**src/rtl/rf_pkg.sv**
```systemverilog
// Shared types and helpers for the register-file write-back queue and its forwarding lookups.
package rf_pkg;

  localparam int RF_NREGS = 32;
  localparam int RF_AW    = $clog2(RF_NREGS);
  localparam int RF_DW    = 32;
  // Upper bound on queue depth seen by the lookup priority encoder.
  localparam int RF_MAXQ  = 32;
  localparam int RF_QIW   = $clog2(RF_MAXQ);

  typedef struct packed {
    logic [RF_AW-1:0] addr;
    logic [RF_DW-1:0] data;
  } rf_wb_req_t;

  // Bit position of the highest set bit (age-ranked hits, higher index = newer).
  function automatic logic [RF_QIW-1:0] rf_newest_idx(input logic [RF_MAXQ-1:0] hits);
    logic [RF_QIW-1:0] idx;
    idx = '0;
    for (int i = 0; i < RF_MAXQ; i++) begin
      if (hits[i]) idx = RF_QIW'(i);
    end
    return idx;
  endfunction

endpackage

```
**src/rtl/rf_wb_lookup.sv**
```systemverilog
// Combinational forwarding search over pending queue entries and the output stage, newest wins.
// RF_ZERO_DROP_EN: address 0 never hits.
module rf_wb_lookup
  import rf_pkg::*;
#(
  parameter int DEPTH = 4,
  parameter int PW    = $clog2(DEPTH)
) (
  input  rf_wb_req_t       ents [DEPTH],
  input  logic [DEPTH-1:0] ent_vld,
  input  logic [PW-1:0]    tail,
  input  logic             out_vld,
  input  rf_wb_req_t       out_req,
  input  logic [RF_AW-1:0] addr,
  output logic             hit,
  output logic [RF_DW-1:0] data
);

  logic [RF_MAXQ-1:0] rank_hit;
  logic [RF_DW-1:0]   rank_dat [RF_MAXQ];
  logic [PW-1:0]      idx;
  logic [RF_QIW-1:0]  sel;
  logic               addr_ok;
  logic               out_hit;
  logic               fifo_hit;

`ifdef RF_ZERO_DROP_EN
  assign addr_ok = (addr != '0);
`else
  assign addr_ok = 1'b1;
`endif

  always_comb begin
    rank_hit = '0;
    idx      = '0;
    for (int r = 0; r < RF_MAXQ; r++) rank_dat[r] = '0;
    // Rank r is slot tail+r: the slot at tail is oldest, tail-1 is newest.
    for (int r = 0; r < DEPTH; r++) begin
      idx         = tail + PW'(r);
      rank_hit[r] = addr_ok && ent_vld[idx] && (ents[idx].addr == addr);
      rank_dat[r] = ents[idx].data;
    end
    sel      = rf_newest_idx(rank_hit);
    fifo_hit = |rank_hit;
    out_hit  = addr_ok && out_vld && (out_req.addr == addr);
    hit      = fifo_hit || out_hit;
    if (fifo_hit)     data = rank_dat[sel];
    else if (out_hit) data = out_req.data;
    else              data = '0;
  end

endmodule

```
**src/rtl/rf_writeback_queue.sv**
```systemverilog
// In-order write-back FIFO driving the register file WR/WD/WE port; push-to-WE is one cycle when empty.
// IN_READY drops at DEPTH entries, HOLD stalls draining; RF_ZERO_DROP_EN discards writes to r0.
module rf_writeback_queue
  import rf_pkg::*;
#(
  parameter int DEPTH = 4,
  parameter int AW    = RF_AW,
  parameter int DW    = RF_DW
) (
  input  logic                   CLK,
  input  logic                   RST_N,
  input  logic                   IN_VALID,
  output logic                   IN_READY,
  input  logic [AW-1:0]          IN_WR,
  input  logic [DW-1:0]          IN_WD,
  input  logic                   HOLD,
  output logic [AW-1:0]          WR,
  output logic [DW-1:0]          WD,
  output logic                   WE,
  input  logic [AW-1:0]          LK1_ADDR,
  output logic                   LK1_HIT,
  output logic [DW-1:0]          LK1_DATA,
  input  logic [AW-1:0]          LK2_ADDR,
  output logic                   LK2_HIT,
  output logic [DW-1:0]          LK2_DATA,
  output logic [$clog2(DEPTH):0] COUNT
);

  localparam int PW = $clog2(DEPTH);

  rf_wb_req_t       mem [DEPTH];
  logic [DEPTH-1:0] ent_vld;
  logic [PW-1:0]    head;
  logic [PW-1:0]    tail;
  logic             push;
  logic             enq;
  logic             pop;
  rf_wb_req_t       out_req;

  assign IN_READY = (COUNT < (PW+1)'(DEPTH));
  assign push     = IN_VALID && IN_READY;
  assign pop      = (COUNT != '0) && !HOLD;
  assign out_req  = '{addr: WR, data: WD};

`ifdef RF_ZERO_DROP_EN
  // Writes to the hardwired zero register complete the handshake but never queue.
  assign enq = push && (IN_WR != '0);
`else
  assign enq = push;
`endif

  always_ff @(posedge CLK) begin
    if (enq) mem[tail] <= '{addr: IN_WR, data: IN_WD};
  end

  always_ff @(posedge CLK or negedge RST_N) begin
    if (!RST_N) begin
      head    <= '0;
      tail    <= '0;
      COUNT   <= '0;
      ent_vld <= '0;
      WE      <= 1'b0;
      WR      <= '0;
      WD      <= '0;
    end else begin
      WE <= pop;
      if (pop) begin
        WR            <= mem[head].addr;
        WD            <= mem[head].data;
        ent_vld[head] <= 1'b0;
        head          <= head + 1'b1;
      end
      // Slots at head and tail only coincide when empty or full, so these never collide.
      if (enq) begin
        ent_vld[tail] <= 1'b1;
        tail          <= tail + 1'b1;
      end
      if (enq && !pop)      COUNT <= COUNT + 1'b1;
      else if (!enq && pop) COUNT <= COUNT - 1'b1;
    end
  end

  rf_wb_lookup #(.DEPTH(DEPTH), .PW(PW)) u_lk1 (
    .ents    (mem),
    .ent_vld (ent_vld),
    .tail    (tail),
    .out_vld (WE),
    .out_req (out_req),
    .addr    (LK1_ADDR),
    .hit     (LK1_HIT),
    .data    (LK1_DATA)
  );

  rf_wb_lookup #(.DEPTH(DEPTH), .PW(PW)) u_lk2 (
    .ents    (mem),
    .ent_vld (ent_vld),
    .tail    (tail),
    .out_vld (WE),
    .out_req (out_req),
    .addr    (LK2_ADDR),
    .hit     (LK2_HIT),
    .data    (LK2_DATA)
  );

endmodule

```
**config.mk**
```make
export PLATFORM = asap7
export DESIGN_NAME = rf_writeback_queue
export DESIGN_NICKNAME = d
export VERILOG_FILES = /design/src/rtl/rf_pkg.sv /design/src/rtl/rf_wb_lookup.sv /design/src/rtl/rf_writeback_queue.sv
export SDC_FILE = /design/constraint.sdc
export NUM_CORES = 1
export LEC_CHECK = 0
export BUFFER_PORTS_ARGS = -buffer_cell BUFx2_ASAP7_75t_R
export CORE_AREA = 1.2 1.2 23.6 23.8
export CORNER = BC
export CTS_CLUSTER_SIZE = 12
export DETAILED_ROUTE_END_ITERATION = 6
export DIE_AREA = 0 0 24.8 25
export PLACE_DENSITY_LB_ADDON = 0.1
export SETUP_SLACK_MARGIN = 20.0
export SLEW_MARGIN = 20
export SYNTH_ARGS = -nofsm -noshare
export SYNTH_HDL_FRONTEND = slang
export SYNTH_SLANG_ARGS = --single-unit
```
**constraint.sdc**
```tcl
# times in ps, capacitances in fF
create_clock -name CLK -period 420 [get_ports CLK]
set_clock_uncertainty 10 [all_clocks]
set_input_delay 21 -clock CLK [delete_from_list [all_inputs] [get_ports CLK]]
set_output_delay 21 -clock CLK [all_outputs]
set_load 0.5 [all_outputs]
```
==> results of run 1 <==
power by group through the flow:
stage          Sequential (mW)  Combinational, mW  Clock [mW]
2_1_floorplan             1.74               5.27           0
3_3_place_gp              1.81               6.02           0
3_5_place_dp              1.81               6.06           0
4_1_cts                   1.79               6.33       0.829
5_1_grt                   1.82               6.75       0.851
6_report                  1.80               6.57       0.826
state kept, by name (all words and copies together) (netlist names):
register and count:
WR 5, mem 148, WE 1, WD 32
tail 2, head 2, COUNT 3, ent_vld 4
synth_stat cells, drive strengths merged, types with 3 or more instances:
cell and count:
XNOR2 41, OA21 223, OAI22 51, XOR2 4, OR3 55, AND3 26
AO211 5, AOI21 51, AO21 308, BUF 193, NOR2 163, OR2 22
AND4 6, DFFHQN 148, INV 141, AND2 150, NAND2 255, NAND3 4
DFFASRHQN 49, OA31 7, AOI22 5, AO221 7, OA211 115, AO222 4
AO22 26, OAI21 15, AOI221 7, OA222 25, OA22 3, AOI211 8
AO32 8
worst max-delay path: cells and delay by family (launching register included):
| kind | cells | cell delay (ps) |
|---|---|---|
| AOI/OAI and AO/OA | 6 | 100 |
| buffers and inverters | 3 | 56 |
| DFF | 1 | 55 |
| and+or+nand+nor | 2 | 68 |
placed cells by master (no fill, tap or decap), types with 7 or more instances in the layout:
cell type and n:
AND2x2 144, AND3x1 26, AO21x1 300, AO21x2 8
AO221x1 7, AO22x1 22, AO32x1 8, AOI211x1 8
AOI21x1 51, AOI221x1 7, BUFx16f 17, BUFx2 317
BUFx3 66, BUFx6f 27, DFFASRHQNx1 49, DFFHQNx1 148
INVx1 138, NAND2x1 246, NAND2x2 9, NOR2x1 161
OA211x2 115, OA21x2 223, OA222x2 25, OA31x2 7
OAI21x1 15, OAI22x1 51, OR2x2 22, OR3x1 55
TIEHIx1 49, XNOR2x2 41
repair_timing:
item	in CTS	in global routing
setup endpoints to repair	66	66
setup buffers	25	4
resized for setup	81	59
hold buffers	183	1
pin swaps	16	30
endpoints found under the hold margin	200	1
gates cloned	11	4
through the flow:
step / worst slack, ps / area, µm² / util
floorplan: 90.4 / 249 / -
detailed placement: 13.4 / 256 / 0.511
global route: -41.6 / 287 / 0.573
global placement: 15.1 / 256 / 0.511
finish: -67.4 / 287 / 0.573
CTS: -9.13 / 284 / 0.567
per-layer routing:
metal	track usage	share of wire
M6	0	0.00052
M3	0.269	0.44
M7	0	0
M4	0.0631	0.15
M2	0.364	0.39
M5	0.0187	0.016
area by class of cell:
class | count | area (µm²)
repair buffers | 433 | 37.3
flip-flops and latches | 197 | 61.7
multi-input cells | 1605 | 165
tie cells | 49 | 2.14
well taps | 166 | 4.84
inverters | 141 | 6.34
clock inverters | 10 | 2.36
fillers | 2780 | 214
clock buffers | 22 | 6.77
final timing paths:
path / from / to / slack (ps) / cells after the start
max: tail[0] / LK2_DATA[1] / -67 / 11
min: RST_N / WD[2] / -1 / 4
max reg2reg: tail[0] / mem[16] / 62 / 8
min reg2reg: mem[1] / mem[1] / 40 / 2
max in group asynchronous: RST_N / WD[13] / 334 / 5
min in group CLK: IN_WD[3] / mem[114] / 2 / 5
cells by family (layout without fill, tap and decap cells):
logic type | Yosys count | in the layout | share of synthesized area
adder cells (fa/ha/maj) | 1 | 1 | 0.000826
other | 1 | 49 | 0.000177
AND/OR/NAND/NOR | 687 | 689 | 0.246
XOR/XNOR | 45 | 45 | 0.0292
flip-flops | 197 | 197 | 0.250
buffers and inverters | 334 | 606 | 0.0860
AO/OA/AOI/OAI | 870 | 870 | 0.388
==> summary.txt, run 1 <==
Outcome
  • Status: complete, but fails checks
  • Failing checks: negative hold slack, max-slew violations, negative setup slack

Clock tree
  • H-tree depth: 4
  • Cts bufs inserted: 17
  • CTS tree: built
  • Clock Latency Late Sink: around 65 ps
  • Clock sink total: ~200
  • Root buf cell: BUFx8
  • Clock transition at path regs: 12 ps
  • Clock Path Buffers: 2

STA
  • Rel. slew slack: -0.157
  • Worst hold slack: -0.957 ps
  • Setup violations, final: between 60 and 70
  • Hold Violations, Final: 2
  • Worst-Margin Slew: 370 ps
  • Max-slew violations: between 50 and 60
  • Fin crit share: 1.16
  • Setup Total Neg Slack: -1564 ps
  • RSZ-0062 raised after global routing: true
  • Setup ws final: -67.4 ps
  • F_max: approximately 2100 MHz
  • Tmin final: 487 ps

Finish
  • Non-filler instance count after layout: approximately 2600
  • Fraction of layout cells with a size suffix above 1: 0.446
  • Area grow syn2layout: 16.2%
  • Diode count: 0
  • Final-stage net count: around 2500

Logic synthesis
  • Post-synth top flop: DFFHQNx1
  • Post-synthesis async set-or-reset flop share: 0.249
  • Syn_area_per_cell: ~0.12 µm²
  • Sequential area share after synthesis: 0.250
  • Synth warn: 1
  • Post-synthesis sequential element count: between 150 and 200
  • Synth Cell Area: 247 µm²
  • Synth top area share: 0.175
  • Cells after synthesis: approximately 2100
  • Area leader, netlist: DFFHQNx1
  • Netlist cell types: 43
  • Top cells by area, synth: DFFHQNx1, AO21x1, OA21x2

Setup path
  • Critical Path AT: 456 ps
  • CP Class: reg2out
  • Critical path endpoint category: output pin
  • Crit-path cells: BUFx3, BUFx12f, AND2x4, AO21x1, NOR2x1, AO21x2, AOI21x1, AO21x1, OA222x2, OAI22x1, BUFx2
  • CP dominant cell by count: AO21x1
  • Crit start category: flop
  • Slowest stage delay, CP: a little under 60 ps
  • Critical path's slowest cell: AND2x4
  • Required @ worst endpoint: between 300 and 400 ps
  • CP Max Fanout: around 120

Die
  • Die W: about 25 µm
  • Die area: between 600 and 700 µm²
  • IO Count: 159
  • Core area: 501 µm²
  • Die Y: ~25 µm
  • Initial Util: 0.493
  • Rows: 83

Placement
  • I/O Buffers: roughly 160
  • Inst Count DP: ~2400
  • Placer Congestion: 0.612
  • Post-DP HPWL: 5300 µm

Power
  • Clock share of power: 0.090
  • Sw Ratio: 0.432
  • PD cells: around 32000 nW/µm²
  • Total chip power: between 9 and 10 mW
  • VDD IR max: between 9 and 10 mV
  • Pleak: between 150 and 200 nW
  • Sequential share of power: 0.196
  • P_int: 5.22 mW
  • Switching pwr: 3.97 mW
  • Comb power frac: 0.714

GRT
  • First-pass GRT wire length: 11100 µm
  • All-Layer GR Usage: 0.146
  • Grt ovf: 0
  • Number of global-route vias before repair: between 15000 and 20000
  • Largest net degree at the start of global routing: roughly 130

Drt
  • Vias per cell: around 8.4
  • M3 WL post-DR: 3420 µm
  • Iteration-0 DRC Markers: between 400 and 500
  • DRC viols: 0
  • DRT Wirelength: ~7700 µm
  • DR pass1 iterations: 4
  • Wl on M2: 3050 µm
  • Post-DRT Antenna Nets: 0
  • DR WL M4: approximately 1100 µm
  • Wire per inst: ~3 µm
  • Via Count: 21900

Hold path
  • Class of the worst hold path: in2async

Flow run
  • Max Cap Viol: 0
(Power assumes the default switching activity.)
==> inputs of run 2 (changes only) <==
RECOVER_POWER = 50   (was not set)
==> run 2 against run 1 <==
The flow still finishes with violations (negative hold slack, max-slew violations, negative setup slack). Hold slack got worse by 0.65 ps. Largest cell class unchanged. Total power barely moved. Non-clock buffer count did not move. Critical path depth did not move. Register-to-register slack got worse by 11 ps.
==> summary.txt, run 2 (same netlist as run 1, synthesis figures left out) <==
Outcome
  • Status: complete, but fails checks
  • Failing checks: negative hold slack, max-slew violations, negative setup slack

Clock tree
  • Root buf cell: BUFx8
  • Cts bufs inserted: 17 (unchanged)
  • Clock transition at path regs: 12 ps (about the same)
  • CTS tree: built
  • H-tree depth: 4 (unchanged)
  • Clock sink total: 197 (unchanged)
  • Clock Latency Late Sink: 65 ps (about the same)
  • Clock Path Buffers: 2 (unchanged)

Placement
  • Placer Congestion: 0.612 (unchanged)
  • Post-DP HPWL: 5300 µm (unchanged)
  • I/O Buffers: 158 (unchanged)
  • Post-placement cell area: 256 µm² (unchanged)

Drt
  • Iteration-0 DRC Markers: 461 (+2.7%)
  • Via Count: 21700 (-0.80%)
  • DR pass1 iterations: 6 (+2)
  • Wire per inst: 2.95 µm (-0.17%)
  • Vias per cell: 8.29 (-0.80%)
  • DRC viols: 0 (unchanged)
  • DRT Wirelength: 7730 µm (-0.17%)
  • Post-DRT Antenna Nets: 0 (unchanged)

Setup path
  • Slowest stage delay, CP: 59 ps (about the same)
  • Flop2flop setup slack: 51 ps (-11 ps)
  • CP dominant cell by count: AO21x1
  • Cell depth of the worst flop-to-flop path: 8 (unchanged)
  • Critical path endpoint category: output pin
  • Critical path's slowest cell: AND2x4
  • CP Max Fanout: 119 (unchanged)
  • Required @ worst endpoint: 389 ps (about the same)
  • Crit-path cells: BUFx3, BUFx12f, AND2x4, AO21x1, NOR2x1, AO21x2, AOI21x1, AO21x1, OA222x2, OAI22x1, BUFx2
  • CP Class: reg2out
  • Setup crit end: LK2_DATA[1]
  • RR Startpoint: tail[0]
  • Reg-to-Reg End: mem[16]
  • Critical Path AT: 452 ps (-4 ps)
  • Worst setup path start: tail[0]
  • Crit start category: flop

Finish
  • Top reg by flops: mem
  • Most frequent cells in the layout: BUFx2, AO21x1, NAND2x1
  • Largest regs: mem: 148 flops, WD: 32 flops, WR: 5 flops
  • Cell area after layout: 287 µm² (about the same)
  • Fillers: 2783 (+0.11%)
  • Area grow syn2layout: 16.1% (about the same)
  • Diode count: 0 (unchanged)
  • Final-stage net count: 2496 (unchanged)
  • Most common cell after layout, fill and taps aside: BUFx2
  • Largest register FFs: 148 (unchanged)
  • Fraction of layout cells with a size suffix above 1: 0.446 (unchanged)

STA
  • Max-slew violations: 43 (-25%)
  • RSZ-0062 raised after global routing: true
  • Fin crit share: 1.15 (-0.00989)
  • Hold Violations, Final: 3 (+1)
  • Setup ws final: -63.2 ps (+4.15 ps)
  • Worst-Margin Slew: 366 ps (-3.95 ps)
  • Tmin final: 483 ps (-4.15 ps)
  • Setup Total Neg Slack: -1267 ps (+298 ps)
  • Setup violations, final: 64 (unchanged)
  • Rel. slew slack: -0.145 (+0.0123)
  • F_max: 2070 MHz (+0.86%)
  • Worst hold slack: -1.60 ps (-0.645 ps)

GRT
  • First-pass GRT wire length: 11100 µm (unchanged)
  • Number of global-route vias before repair: 18300 (unchanged)
  • Grt ovf: 0 (unchanged)
  • Largest net degree at the start of global routing: 133 (unchanged)
  • All-Layer GR Usage: 0.146 (unchanged)

Die
  • Core area: 501 µm² (unchanged)
  • Die Y: 25 µm (unchanged)
  • Die W: 24.8 µm (unchanged)
  • Die area: 620 µm² (unchanged)
  • IO Count: 159 (unchanged)
  • Rows: 83 (unchanged)
  • Initial Util: 0.493 (unchanged)

Hold path
  • Class of the worst hold path: in2async

Flow run
  • Max Cap Viol: 0 (unchanged)

Power
  • Pleak: 186 nW (about the same)
  • VDD IR max: 9.62 mV (about the same)
  • PD cells: 32000 nW/µm² (about the same)
run 2: changes by cell type in the layout (fill, tap and decap cells not counted):
| cell | before | now |
|---|---|---|
| BUFx2 | 317 | 321 |
| BUFx3 | 66 | 63 |
| BUFx6f | 27 | 26 |
run 2: critical path: cells and delay by family (launching register included):
family | cells | cell delay, ps
flops | 1 | 54
compound gates | 6 | 101
simple gates | 2 | 67
buf+inv | 3 | 55
run 2: repair_timing:
item	4_1_cts	5_1_grt
pin swaps	16	30
hold buffers	183	1
endpoints found under the hold margin	200	1
resized for setup	81	59
setup buffers	25	4
cloned	11	4
setup endpoints to repair	66	66
run 2: area by class of cell:
| cell class | count | area, µm² | area share |
|---|---|---|---|
| Sequential cell | 197 | 61.7 | 0.215 |
| Clock buffer | 22 | 6.77 | 0.0236 |
| Multi-Input combinational cell | 1605 | 165 | 0.577 |
| Tap cell | 166 | 4.84 | 0.0169 |
| Clock inverter | 10 | 2.36 | 0.00823 |
| Timing Repair Buffer | 433 | 37.2 | 0.130 |
| Inverter | 141 | 6.34 | 0.0221 |
| Tie cell | 49 | 2.14 | 0.00747 |
run 2: worst min path at each step:
stage	end	slack [ps]	depth (start not counted)
after floorplan	COUNT[0]	-6	0
after global placement	mem[56]	30	2
after detailed placement	mem[84]	31	2
after CTS	mem[53]	0.02	5
after global routing	mem[114]	1	5
final	WD[2]	-2	4
run 2: per-layer routing:
metal,track usage,wire length (µm)
M7,0,0
M6,0,1
M5,0.0187,116
M4,0.0631,1170
M3,0.269,3420
M2,0.364,3010
run 2: metrics by stage:
step	cells	utilization	total power [mW]	setup slack, ps
global route	2623	0.573	9.43	-41.6
CTS	2614	0.567	8.95	-9.13
floorplan	2183	-	7.01	90.4
finish	2623	0.573	9.18	-63.2
detailed placement	2363	0.511	7.88	13.4
global placement	2363	0.511	7.83	15.1
run 2: report_power, final:
group | internal (mW) | total (mW) | switching [mW]
Clock | 0.487 | 0.823 | 0.336
Sequential | 1.36 | 1.80 | 0.435
Combinational | 3.37 | 6.56 | 3.20
Total | 5.22 | 9.18 | 3.97
